File: src/rtl/smpl_pkg.sv
// Shared opcodes, system codes and FSM state type for the smpl_vhdl accumulator CPU.
package smpl_pkg;

  localparam logic [2:0] OP_SYS = 3'b000;
  localparam logic [2:0] OP_LDA = 3'b001;
  localparam logic [2:0] OP_ADD = 3'b010;
  localparam logic [2:0] OP_DEC = 3'b011;
  localparam logic [2:0] OP_STA = 3'b100;
  localparam logic [2:0] OP_JMP = 3'b101;
  localparam logic [2:0] OP_JZ  = 3'b110;
  localparam logic [2:0] OP_JN  = 3'b111;

  localparam logic [7:0] SYS_NOP  = 8'h00;
  localparam logic [7:0] SYS_PUSH = 8'h01;
  localparam logic [7:0] SYS_POP  = 8'h02;
  localparam logic [7:0] SYS_HALT = 8'h1F;

  localparam logic [4:0] SP_RESET = 5'h1F;

  typedef enum logic [1:0] {
    StFetch,
    StExec,
    StHalt
  } state_e;

endpackage

File: src/rtl/smpl_alu.sv
// Combinational ALU: load/pass-through, add and subtract, with zero and negative flags.
module smpl_alu
  import smpl_pkg::*;
(
  input  logic [7:0] acc,
  input  logic [7:0] operand,
  input  logic [2:0] op,
  output logic [7:0] result,
  output logic       z,
  output logic       n
);

  always_comb begin
    unique case (op)
      OP_ADD:  result = acc + operand;
      OP_DEC:  result = acc - operand;
      // LDA and POP both just load the memory operand.
      default: result = operand;
    endcase
    z = (result == 8'h00);
    n = result[7];
  end

endmodule

File: src/rtl/smpl_vhdl.sv
// Two-cycle (fetch/exec) 8-bit accumulator CPU with Harvard memories and a
// hardware stack growing down from the top of data memory.
module smpl_vhdl
  import smpl_pkg::*;
(
  input  logic       clk,
  input  logic       reset,
  output logic       rd_mem,
  output logic       wr_mem,
  output logic [4:0] im_abus,
  input  logic [7:0] im_dbus,
  output logic [4:0] dm_abus,
  input  logic [7:0] dm_in_dbus,
  output logic [7:0] dm_out_dbus
);

  state_e     state_q, state_d;
  logic [4:0] pc_q, pc_d;
  logic [4:0] sp_q, sp_d;
  logic [7:0] ir_q, ir_d;
  logic [7:0] acc_q, acc_d;
  logic       z_q, z_d;
  logic       n_q, n_d;

  logic [2:0] op;
  logic [4:0] addr;
  logic [7:0] alu_result;
  logic       alu_z, alu_n;

  assign op   = ir_q[7:5];
  assign addr = ir_q[4:0];

  smpl_alu u_alu (
    .acc     (acc_q),
    .operand (dm_in_dbus),
    .op      (op),
    .result  (alu_result),
    .z       (alu_z),
    .n       (alu_n)
  );

  // State register
  always_ff @(posedge clk) begin
    if (!reset) begin
      state_q <= StFetch;
    end else begin
      state_q <= state_d;
    end
  end

  // Next-state logic
  always_comb begin
    state_d = state_q;
    unique case (state_q)
      StFetch: state_d = StExec;
      StExec:  state_d = (ir_q == SYS_HALT) ? StHalt : StFetch;
      StHalt:  state_d = StHalt;
      default: state_d = StFetch;
    endcase
  end

  // Memory strobes and data address, decoded only in EXEC
  always_comb begin
    rd_mem  = 1'b0;
    wr_mem  = 1'b0;
    dm_abus = 5'h00;
    if (state_q == StExec) begin
      unique case (op)
        OP_LDA, OP_ADD, OP_DEC: begin
          rd_mem  = 1'b1;
          dm_abus = addr;
        end
        OP_STA: begin
          wr_mem  = 1'b1;
          dm_abus = addr;
        end
        OP_SYS: begin
          if (ir_q == SYS_PUSH) begin
            wr_mem  = 1'b1;
            dm_abus = sp_q;
          end else if (ir_q == SYS_POP) begin
            rd_mem  = 1'b1;
            dm_abus = sp_q + 5'd1;
          end
        end
        default: ;
      endcase
    end
  end

  assign im_abus     = pc_q;
  assign dm_out_dbus = acc_q;

  // Datapath registers
  always_ff @(posedge clk) begin
    if (!reset) begin
      pc_q  <= 5'h00;
      ir_q  <= 8'h00;
      acc_q <= 8'h00;
      sp_q  <= SP_RESET;
      z_q   <= 1'b0;
      n_q   <= 1'b0;
    end else begin
      pc_q  <= pc_d;
      ir_q  <= ir_d;
      acc_q <= acc_d;
      sp_q  <= sp_d;
      z_q   <= z_d;
      n_q   <= n_d;
    end
  end

  always_comb begin
    pc_d  = pc_q;
    ir_d  = ir_q;
    acc_d = acc_q;
    sp_d  = sp_q;
    z_d   = z_q;
    n_d   = n_q;
    unique case (state_q)
      StFetch: begin
        ir_d = im_dbus;
        pc_d = pc_q + 5'd1;
      end
      StExec: begin
        unique case (op)
          OP_LDA, OP_ADD, OP_DEC: begin
            acc_d = alu_result;
            z_d   = alu_z;
            n_d   = alu_n;
          end
          OP_JMP: pc_d = addr;
          // Branches see flags left by earlier instructions.
          OP_JZ:  if (z_q) pc_d = addr;
          OP_JN:  if (n_q) pc_d = addr;
          OP_SYS: begin
            if (ir_q == SYS_PUSH) begin
              sp_d = sp_q - 5'd1;
            end else if (ir_q == SYS_POP) begin
              sp_d  = sp_q + 5'd1;
              acc_d = alu_result;
              z_d   = alu_z;
              n_d   = alu_n;
            end
          end
          default: ;
        endcase
      end
      default: ;
    endcase
  end

endmodule

File: config.mk
export PLATFORM = asap7
export DESIGN_NAME = smpl_vhdl
export DESIGN_NICKNAME = d
export VERILOG_FILES = /design/src/rtl/smpl_pkg.sv /design/src/rtl/smpl_alu.sv /design/src/rtl/smpl_vhdl.sv
export SDC_FILE = /design/constraint.sdc
export NUM_CORES = 1
export LEC_CHECK = 0
export BUFFER_PORTS_ARGS = -buffer_cell BUFx4_ASAP7_75t_R
export CORE_MARGIN = 1.2
export CORE_UTILIZATION = 53
export CORNER = WC
export DETAILED_ROUTE_END_ITERATION = 8
export GPL_TIMING_DRIVEN = 0
export HOLD_SLACK_MARGIN = 12.0
export PLACE_DENSITY = 0.77
export REMOVE_ABC_BUFFERS = 1
export SYNTH_ARGS = -nofsm -noshare
export SYNTH_HDL_FRONTEND = slang
export SYNTH_SLANG_ARGS = --single-unit
File: constraint.sdc
# times in ps, capacitances in fF
create_clock -name clk -period 820 [get_ports clk]
set_input_delay 82 -clock clk [delete_from_list [all_inputs] [get_ports clk]]
set_output_delay 82 -clock clk [all_outputs]
set_load 2 [all_outputs]
==> results of run 1 <==
-- metal layers --
layer  up-vias  GRT usage  routed length, um  share of wire
M4          36     0.0166                 52          0.079
M7           -          0                  0              0
M1        1063          -                  -              -
M6           0          0                  0              0
M5           0     0.0258                 28          0.043
M2        1386      0.165                254           0.39
M3         144      0.146                320           0.49
-- registers in the layout (all words and copies together) (netlist names) --
signal and flops:
n_q 1, sp_q 5, im_abus 5, state_q 2, z_q 1, ir_q 8, dm_out_dbus 7
-- worst paths after layout --
check	cells past startpoint	startpoint	slack, ps	to
max	13	ir_q[6]$_SDFFE_PN0P_	30	z_q$_SDFFE_PN0P_
min	2	reset	54	sp_q[3]$_SDFFE_PN1P_
max reg2reg	13	ir_q[6]$_SDFFE_PN0P_	30	z_q$_SDFFE_PN0P_
min reg2reg	1	n_q$_SDFFE_PN0P_	96	n_q$_SDFFE_PN0P_
-- placed cells by master, fill, tap and decap left out, drive strengths merged --
cell	netlist	layout
OA22	1	1
OA211	16	16
MAJ	3	3
NOR2	11	11
AOI21	7	7
AO21	20	20
FA	2	2
OR4	6	6
BUF	31	45
OAI21	7	7
NAND2	24	24
OA31	2	2
XNOR2	14	14
OR2	6	6
AOI211	7	7
OR3	11	11
OAI22	1	1
AND5	2	2
OA21	13	13
AO222	1	1
AO33	1	1
OA222	2	2
DFFHQN	29	29
INV	30	30
AO32	5	5
AND4	9	9
NOR3	1	1
AND2	13	13
OA33	4	4
AND3	10	10
XOR2	9	9
-- power by group through the flow --
| stage | clock network (mW) | registers, mW | logic, mW |
|---|---|---|---|
| floorplan | 0 | 0.0397 | 0.0261 |
| global placement | 0 | 0.0402 | 0.0334 |
| detailed placement | 0 | 0.0402 | 0.0337 |
| CTS | 0.0185 | 0.0390 | 0.0338 |
| global route | 0.0196 | 0.0392 | 0.0355 |
| finish | 0.0183 | 0.0390 | 0.0339 |
-- area by class of cell --
type / instances / area share
Multi-Input combinational cell: 208 / 0.595
Sequential cell: 29 / 0.215
Clock buffer: 7 / 0.0141
Timing Repair Buffer: 38 / 0.0978
Inverter: 30 / 0.0345
Tap cell: 58 / 0.0430
-- cells by family (layout without fill, tap and decap cells) --
group / after synthesis / in the layout / synth area share
AND/OR/NAND/NOR: 93 / 93 / 0.239
AO/OA/AOI/OAI: 87 / 87 / 0.291
adder cells (fa/ha/maj): 5 / 5 / 0.0225
XOR/XNOR: 23 / 23 / 0.104
buffers and inverters: 61 / 75 / 0.106
flip-flops: 29 / 29 / 0.238
-- critical path, delay by kind of cell (launching register included) --
kind,cells,cell delay (ps)
AND/OR/NAND/NOR,4,168
adder cells (fa/ha/maj),2,112
XOR/XNOR,4,226
buffers and inverters,1,51
AO/OA/AOI/OAI,2,75
flip-flops,1,133
-- repair_timing --
action                     in CTS  in global routing
setup buffers                   0                  1
pin swaps                       0                  1
resized for setup               2                  0
setup endpoints to repair       1                  1
==> summary.txt, run 1 <==
Setup path
  – CP Class: flop to flop
  – Required @ worst endpoint: 871 ps
  – Cell Chain, Critical Path: INVx1 -> NAND2x2 -> OAI21x1 -> XNOR2x2 -> FAx1 -> FAx1 -> XOR2x2 -> XNOR2x2 -> AND2x2 -> XNOR2x2 -> AND4x1 -> AND4x1 -> AO33x2
  – Critical Path Most Common Cell: XNOR2x2
  – CP max stage cell: DFFHQNx2
  – Crit end category: flop
  – CP Max Fanout: 16
  – Crit path DAT: 841 ps
  – CP max stage delay: 133 ps
  – Critical path launch point type: flop

Timing
  – Period utilization: 0.963
  – Max Slew Vio Count: 0
  – Slew at the pin closest to its max-slew limit: 213 ps
  – Clock skew: 5.90 ps
  – WHS: 53.5 ps
  – Setup violations, final: 0
  – Setup TNS: 0 ps
  – Final worst slack: 30.0 ps
  – Fin crit period: 790 ps
  – Hold Fails Final Rpt: 0
  – Fmax: 1.27 GHz
  – RSZ-0062 raised after global routing: no
  – Worst slew margin: 0.336

Drt
  – Total number of vias: 2629
  – Vias per inst: 7.11
  – Drt drc: 0
  – Average wire per standard cell: 1.77 um
  – Routed Antenna Nets: 0
  – First-pass detailed-route iteration total: 4
  – Routed WL: 655 um
  – Initial DRC count: 47

Place
  – Routability cong.: 0.576
  – Placed Cells: 362
  – Final HPWL from detailed placement: 503 um
  – Dpl ws: -45.3 ps
  – Dpl cell area: 38.7 um^2
  – Port Buffers: 37

Synth
  – YS warnings: 1
  – Mean Syn Cell Area: 0.119 um^2
  – Synth Register Bits: 29
  – Netlist cell types: 36
  – Syn Std Cell Area: 35.6 um^2
  – Register area share after synthesis: 0.238
  – Post-synth ARST share: 0
  – Cells taking the most area after synthesis: DFFHQNx1, BUFx2, NAND2x1, XNOR2x2, OA211x2
  – Synth Instances: 298
  – Dominant cell type by area after synthesis: DFFHQNx1
  – Top FF cell, synth: DFFHQNx1
  – Post-synth top cells: BUFx2, DFFHQNx1, INVx1
  – Post-synth top area share: 0.238

Layout
  – Fin area: 39.4 um^2
  – Register Area: 8.47 um^2
  – NumNets Final: 332
  – N_diodes: 0
  – Multi-input logic area: 23.4 um^2
  – Share of cells above drive strength 1: 0.429
  – Syn-to-layout area delta: 10.6%
  – Core Util, Final: 0.620
  – Fill cells: 369
  – Finished Layout Cells: 370

Global routing
  – GRT overflow: 0
  – Global-route wire length before repair: 1.08 mm
  – Total GRT Usage: 0.0730
  – Largest net degree at the start of global routing: 26
  – Vias in the first global route: 2451

Power and ir drop
  – Combinational share of power: 0.372
  – Reg power frac: 0.428
  – P_int: 0.0606 mW
  – Lkg Pwr: 501 nW
  – Pwr Total: 0.0912 mW
  – Clock share of power: 0.201
  – Maximum vdd ir drop: 613 uV
  – Switching Share: 0.330
  – Switching power: 0.0301 mW
  – PwrDens: 2320 nW/um^2

Clocking
  – Root buffer cell: BUFx2
  – H-tree Lvls: 2
  – CTS max path bufs: 2
  – Clock-pin transition on the worst setup and hold timing paths: 43 ps
  – TritonCTS clock tree: done
  – CTS Buf Count: 5
  – Hold_buf cts: 0
  – CTS sink count: 29
  – Worst-Skew Late Latency: 73 ps

Floorplan
  – Initial core utilization: 0.561
  – Std-Cell Rows: 29
  – Core area: 63.4 um^2
  – Die ar.: 112 um^2
  – Die Width: 10.6 um
  – Die H: 10.6 um
  – I/O pins: 38

Worst hold path
  – Worst hold-check path type: input port to flop

Run status
  – Status: completed

Run
  – MaxCap Viol Count: 0
Power figures use the tool's default switching activity.
==> run 2, diff against run 1 <==
BUFFER_PORTS_ARGS = -buffer_cell BUFx2_ASAP7_75t_R   (was -buffer_cell BUFx4_ASAP7_75t_R)
CORE_MARGIN = unset   (was 1.2)
==> run 2 against run 1 <==
  * Fmax is 2.0% higher
  * Non-clock buffer count rose by 1
  * Hold slack got worse by 8.4 ps
  * Total power up 11%
  * Combinational power down 3%
  * Sequential cell count unchanged
  * Global-route usage up 0.95 points
  * Via count grew 0.87%
  * Sequential power is 1% lower
  * Critical endpoint unchanged
  * Largest cell class unchanged
==> summary.txt, run 2 (synthesized netlist as in run 1, its figures left out) <==
Drt
  – Total number of vias: 2652 (was 2629)
  – Routed WL: 658 um (was 655 um)
  – Average wire per standard cell: 1.76 um (was 1.77 um)
  – Routed Antenna Nets: 0 (unchanged)
  – Vias per inst: 7.09 (was 7.11)
  – First-pass detailed-route iteration total: 4 (unchanged)
  – Initial DRC count: 85 (was 47)
  – Drt drc: 0 (unchanged)

Floorplan
  – Die ar.: 104 um^2 (was 112 um^2)
  – Core area: 66.0 um^2 (was 63.4 um^2)
  – Die H: 10.2 um (was 10.6 um)
  – Std-Cell Rows: 30 (was 29)
  – Initial core utilization: 0.539 (was 0.561)
  – Die Width: 10.2 um (was 10.6 um)
  – I/O pins: 38 (unchanged)

Clocking
  – H-tree Lvls: 2 (unchanged)
  – CTS sink count: 29 (unchanged)
  – Clock-pin transition on the worst setup and hold timing paths: 53 ps (was 43 ps)
  – CTS Buf Count: 5 (unchanged)
  – Worst-Skew Late Latency: 78 ps (was 73 ps)
  – CTS max path bufs: 2 (unchanged)
  – Hold_buf cts: 0 (unchanged)
  – Root buffer cell: BUFx2 (unchanged)
  – TritonCTS clock tree: done (unchanged)

Timing
  – Worst slew margin: 0.330 (was 0.336)
  – Hold Fails Final Rpt: 0 (unchanged)
  – Fin crit period: 775 ps (was 790 ps)
  – Slew at the pin closest to its max-slew limit: 215 ps (was 213 ps)
  – Period utilization: 0.945 (was 0.963)
  – RSZ-0062 raised after global routing: no (unchanged)
  – Final worst slack: 45.5 ps (was 30.0 ps)
  – Setup violations, final: 0 (unchanged)
  – WHS: 45.1 ps (was 53.5 ps)
  – Setup TNS: 0 ps (unchanged)
  – Max Slew Vio Count: 0 (unchanged)
  – Clock skew: 10.2 ps (was 5.90 ps)
  – Fmax: 1.29 GHz (was 1.27 GHz)

Setup path
  – CP Class: flop to flop (unchanged)
  – Required @ worst endpoint: 874 ps (was 871 ps)
  – Crit path DAT: 829 ps (was 841 ps)
  – Critical path launch point type: flop (unchanged)
  – Crit end category: flop (unchanged)
  – CP Max Fanout: 16 (unchanged)

Global routing
  – GRT overflow: 0 (unchanged)
  – Vias in the first global route: 2560 (was 2451)
  – Total GRT Usage: 0.0824 (was 0.0730)
  – Largest net degree at the start of global routing: 26 (unchanged)
  – Global-route wire length before repair: 1.11 mm (was 1.08 mm)

Layout
  – Commonest non-fill, non-tap cells in the layout: BUFx2, INVx1, DFFHQNx1, NAND2x1, AO21x1 (was BUFx4, INVx1, DFFHQNx1, NAND2x1, AO21x1)
  – Largest reg by FF count: ir_q (unchanged)
  – Syn-to-layout area delta: 9.13% (was 10.6%)
  – NumNets Final: 333 (was 332)
  – Share of cells above drive strength 1: 0.433 (was 0.429)
  – N_diodes: 0 (unchanged)
  – Core Util, Final: 0.588 (was 0.620)
  – Max FFs per register: 8 (unchanged)
  – Commonest non-fill, non-tap cell in the layout: BUFx2 (was BUFx4)

Worst hold path
  – Worst hold-check path type: input port to flop (unchanged)

Place
  – Final HPWL from detailed placement: 492 um (was 503 um)
  – Routability cong.: 0.573 (was 0.576)
  – Dpl ws: -48.7 ps (was -45.3 ps)
  – Port Buffers: 37 (unchanged)

Power and ir drop
  – Lkg Pwr: 468 nW (was 501 nW)
  – PwrDens: 2600 nW/um^2 (was 2320 nW/um^2)
  – Pwr Total: 0.101 mW (was 0.0912 mW)
  – Maximum vdd ir drop: 1010 uV (was 613 uV)

Run
  – MaxCap Viol Count: 0 (unchanged)

Run status
  – Status: completed (unchanged)
run 2: changes by cell type in the layout (fill, tap and decap cells not counted):
cell	delta
BUFx2	+37
INVx3	+1
BUFx24	+1
BUFx4	-37
run 2: path summary, 6_finish.rpt:
| kind | end | cells past startpoint | startpoint | slack (ps) |
|---|---|---|---|---|
| worst min-delay path | ir_q[1]$_SDFFE_PN0P_ | 2 | im_dbus[1] | 45 |
| worst min register to register | n_q$_SDFFE_PN0P_ | 1 | n_q$_SDFFE_PN0P_ | 98 |
| worst max-delay path | z_q$_SDFFE_PN0P_ | 12 | ir_q[7]$_SDFFE_PN0P_ | 45 |
| worst max register to register | z_q$_SDFFE_PN0P_ | 12 | ir_q[7]$_SDFFE_PN0P_ | 45 |
run 2: metrics by stage:
stage	cells	area [um^2]
3_3_place_gp	364	37.6
4_1_cts	373	38.8
5_1_grt	374	38.8
3_5_place_dp	364	37.6
6_report	374	38.8
2_1_floorplan	267	33.2
run 2: cell type report:
type / instances / area (um^2)
Sequential cell: 29 / 8.47
Inverter: 30 / 1.36
Multi-Input combinational cell: 208 / 23.4
Tap cell: 60 / 1.75
Timing Repair Buffer: 39 / 2.84
Clock buffer: 7 / 0.919
Fill cell: 359 / 27.2
Clock inverter: 1 / 0.0729
run 2: worst max-delay path: stages (launching register included):
cell	delay [ps]
DFFHQNx1	134
NAND2x2	71
OAI21x1	32
XNOR2x2	65
FAx1	60
FAx1	63
XOR2x2	65
XNOR2x2	52
AND2x2	30
XNOR2x2	45
AND4x1	46
AND4x1	46
AO33x2	44
run 2: routing by layer:
metal / vias up / track usage / wire length (um)
M1: 1066 / - / -
M2: 1420 / 0.184 / 241
M3: 134 / 0.169 / 335
M4: 32 / 0.0214 / 53
M5: 0 / 0.0243 / 28
M6: 0 / 0 / 0
M7: - / 0 / 0
run 2: repair_timing:
item	4_1_cts	5_1_grt
pin swaps	1	0
gates resized for setup	2	0
setup buffers	1	1
setup endpoints to repair	1	1
run 2: power breakdown:
| group | switching (mW) | leakage (nW) | total, mW | internal [mW] |
|---|---|---|---|---|
| combinational | 0.0162 | 367 | 0.0329 | 0.0163 |
| sequential | 0.00316 | 82.8 | 0.0386 | 0.0354 |
| clock | 0.0128 | 17.6 | 0.0293 | 0.0165 |
| total | 0.0322 | 468 | 0.101 | 0.0682 |
==> run 3, diff against run 2 <==
CORE_UTILIZATION = 50   (was 53)
PLACE_DENSITY = 0.73   (was 0.77)
==> run 3 against run 2 <==
  * Clock skew fell by 1.9 ps
  * Cell count up 0.27%
  * Sequential share of layout area fell by 0.16 points
  * Via count rose by 2.3%
  * Global-route usage shrank 0.72 points
  * Setup slack worse by 0.73 ps
  * Critical path depth is the same
  * Combinational power about the same
  * Total power increased by 5.8%
==> summary.txt, run 3 (synthesized netlist as in run 1, its figures left out) <==
Setup path
  – Required @ worst endpoint: 875 ps (was 874 ps)
  – Cell Chain, Critical Path: NAND2x2 -> OAI21x1 -> XNOR2x2 -> FAx1 -> FAx1 -> XOR2x2 -> XNOR2x2 -> AND2x2 -> XNOR2x2 -> AND4x1 -> AND4x1 -> AO33x2 (unchanged)
  – Critical path launch point type: flop (unchanged)
  – Critical Path Most Common Cell: XNOR2x2 (unchanged)
  – CP Class: flop to flop (unchanged)
  – Crit end category: flop (unchanged)
  – WP buf/inv: 0 (unchanged)
  – CP Max Fanout: 16 (unchanged)
  – CP startpoint: ir_q[7]$_SDFFE_PN0P_ (unchanged)
  – CP max stage cell: DFFHQNx1 (unchanged)
  – Crit-path leading delay family: XOR/XNOR gates (unchanged)
  – Worst r2r src: ir_q[7]$_SDFFE_PN0P_ (unchanged)
  – CP max stage delay: 136 ps (was 134 ps)
  – Crit path DAT: 830 ps (was 829 ps)

Floorplan
  – Core area: 67.8 um^2 (was 66.0 um^2)
  – Initial core utilization: 0.525 (was 0.539)
  – Die H: 10.4 um (was 10.2 um)
  – I/O pins: 38 (unchanged)
  – Std-Cell Rows: 30 (unchanged)
  – Die ar.: 109 um^2 (was 104 um^2)
  – Die Width: 10.4 um (was 10.2 um)

Clocking
  – Clock-pin transition on the worst setup and hold timing paths: 50 ps (was 53 ps)
  – Hold_buf cts: 0 (unchanged)
  – Worst-Skew Late Latency: 76 ps (was 78 ps)
  – CTS sink count: 29 (unchanged)
  – Root buffer cell: BUFx2 (unchanged)
  – H-tree Lvls: 2 (unchanged)
  – CTS Buf Count: 5 (unchanged)
  – CTS max path bufs: 2 (unchanged)
  – TritonCTS clock tree: done (unchanged)

Run status
  – Status: completed (unchanged)

Layout
  – N_diodes: 0 (unchanged)
  – NumNets Final: 334 (was 333)
  – Commonest non-fill, non-tap cells in the layout: BUFx2, INVx1, DFFHQNx1, NAND2x1, AO21x1 (unchanged)
  – Multi-input logic area: 23.4 um^2 (unchanged)
  – Register Area: 8.47 um^2 (unchanged)
  – Largest reg by FF count: ir_q (unchanged)
  – Fill cells: 374 (was 359)
  – Max FFs per register: 8 (unchanged)
  – Commonest non-fill, non-tap cell in the layout: BUFx2 (unchanged)
  – Syn-to-layout area delta: 9.95% (was 9.13%)
  – Share of cells above drive strength 1: 0.435 (was 0.433)

Global routing
  – GRT overflow: 0 (unchanged)
  – Vias in the first global route: 2491 (was 2560)
  – Largest net degree at the start of global routing: 26 (unchanged)
  – Global-route wire length before repair: 1.09 mm (was 1.11 mm)
  – Total GRT Usage: 0.0752 (was 0.0824)

Timing
  – Period utilization: 0.945 (about the same)
  – RSZ-0062 raised after global routing: no (unchanged)
  – Clock skew: 8.25 ps (was 10.2 ps)
  – Max Slew Vio Count: 0 (unchanged)
  – Hold Fails Final Rpt: 0 (unchanged)
  – WHS: 48.0 ps (was 45.1 ps)
  – Slew at the pin closest to its max-slew limit: 211 ps (was 215 ps)
  – Fmax: 1.29 GHz (about the same)
  – Fin crit period: 775 ps (about the same)
  – Worst slew margin: 0.342 (was 0.330)
  – Setup violations, final: 0 (unchanged)

Power and ir drop
  – Pwr Total: 0.107 mW (was 0.101 mW)
  – Switching Share: 0.301 (was 0.319)
  – Switching power: 0.0321 mW (was 0.0322 mW)
  – PwrDens: 2730 nW/um^2 (was 2600 nW/um^2)
  – Reg power frac: 0.363 (was 0.383)
  – Lkg Pwr: 474 nW (was 468 nW)
  – Maximum vdd ir drop: 1200 uV (was 1010 uV)
  – Combinational share of power: 0.308 (was 0.326)
  – Clock share of power: 0.329 (was 0.291)
  – P_int: 0.0741 mW (was 0.0682 mW)

Drt
  – Vias per inst: 7.23 (was 7.09)
  – Total number of vias: 2713 (was 2652)
  – Average wire per standard cell: 1.80 um (was 1.76 um)
  – Drt drc: 0 (unchanged)
  – First-pass detailed-route iteration total: 2 (was 4)
  – Routed Antenna Nets: 0 (unchanged)
  – Routed WL: 674 um (was 658 um)
  – Initial DRC count: 70 (was 85)

Place
  – Port Buffers: 37 (unchanged)
  – Routability cong.: 0.566 (was 0.573)
  – Final HPWL from detailed placement: 488 um (was 492 um)

Worst hold path
  – Worst hold-check path type: input port to flop (unchanged)
  – HP Start: im_dbus[4] (was im_dbus[1])

Run
  – MaxCap Viol Count: 0 (unchanged)
run 3: changes by cell type in the layout (fill, tap and decap cells not counted), sizes merged:
cell	delta
BUF	+2
INV	-1
run 3: power by group through the flow:
stage | Sequential [mW] | Combinational (mW) | Clock (mW)
2_1_floorplan | 0.0397 | 0.0261 | 0
3_3_place_gp | 0.0402 | 0.0318 | 0
3_5_place_dp | 0.0402 | 0.0321 | 0
4_1_cts | 0.0389 | 0.0323 | 0.0355
5_1_grt | 0.0389 | 0.0344 | 0.0365
6_report | 0.0387 | 0.0329 | 0.0351
run 3: worst reg2reg max path, stage delays in order (launching register included):
cell,delay (ps)
DFFHQNx1,136
NAND2x2,72
OAI21x1,32
XNOR2x2,65
FAx1,60
FAx1,62
XOR2x2,65
XNOR2x2,53
AND2x2,30
XNOR2x2,45
AND4x1,47
AND4x1,45
AO33x2,43
run 3: stage by stage:
step                      cell area, um^2  setup WS (ps)  std cells  utilization  setup TNS [ps]
after floorplan                      33.2           21.8        267            -               0
after global placement               37.6          -43.0        364        0.555           -43.0
final                                39.1           44.7        375        0.577               0
after detailed placement             37.6          -43.8        364        0.555           -43.8
after CTS                            38.9           1.29        372        0.574               0
after global routing                 39.1           22.8        375        0.577               0
run 3: final cells by class:
class,count,share of cell area
multi-input combinational,208,0.599
sequential,29,0.216
timing repair buffer,40,0.0745
tap,60,0.0447
inverter,30,0.0346
clock buffer,8,0.0309
run 3: final timing paths:
kind                           to  slack (ps)  cells after the start
max reg2reg      z_q$_SDFFE_PN0P_          45                     12
min reg2reg      n_q$_SDFFE_PN0P_          96                      1
min          ir_q[4]$_SDFFE_PN0P_          48                      2
max              z_q$_SDFFE_PN0P_          45                     12
run 3: metal layers:
layer | global-route usage | wire length, um | vias up
M7 | 0 | 0 | -
M4 | 0.0177 | 48 | 32
M3 | 0.149 | 325 | 145
M6 | 0 | 0 | 0
M5 | 0.0254 | 28 | 0
M2 | 0.173 | 270 | 1468
M1 | - | - | 1068
run 3: what timing repair did:
action                                  4_1_cts  5_1_grt
resized for setup                             2        0
pin swaps                                     0        1
setup buffers                                 0        3
endpoints found under the setup margin        1        1
gates cloned                                  0        0
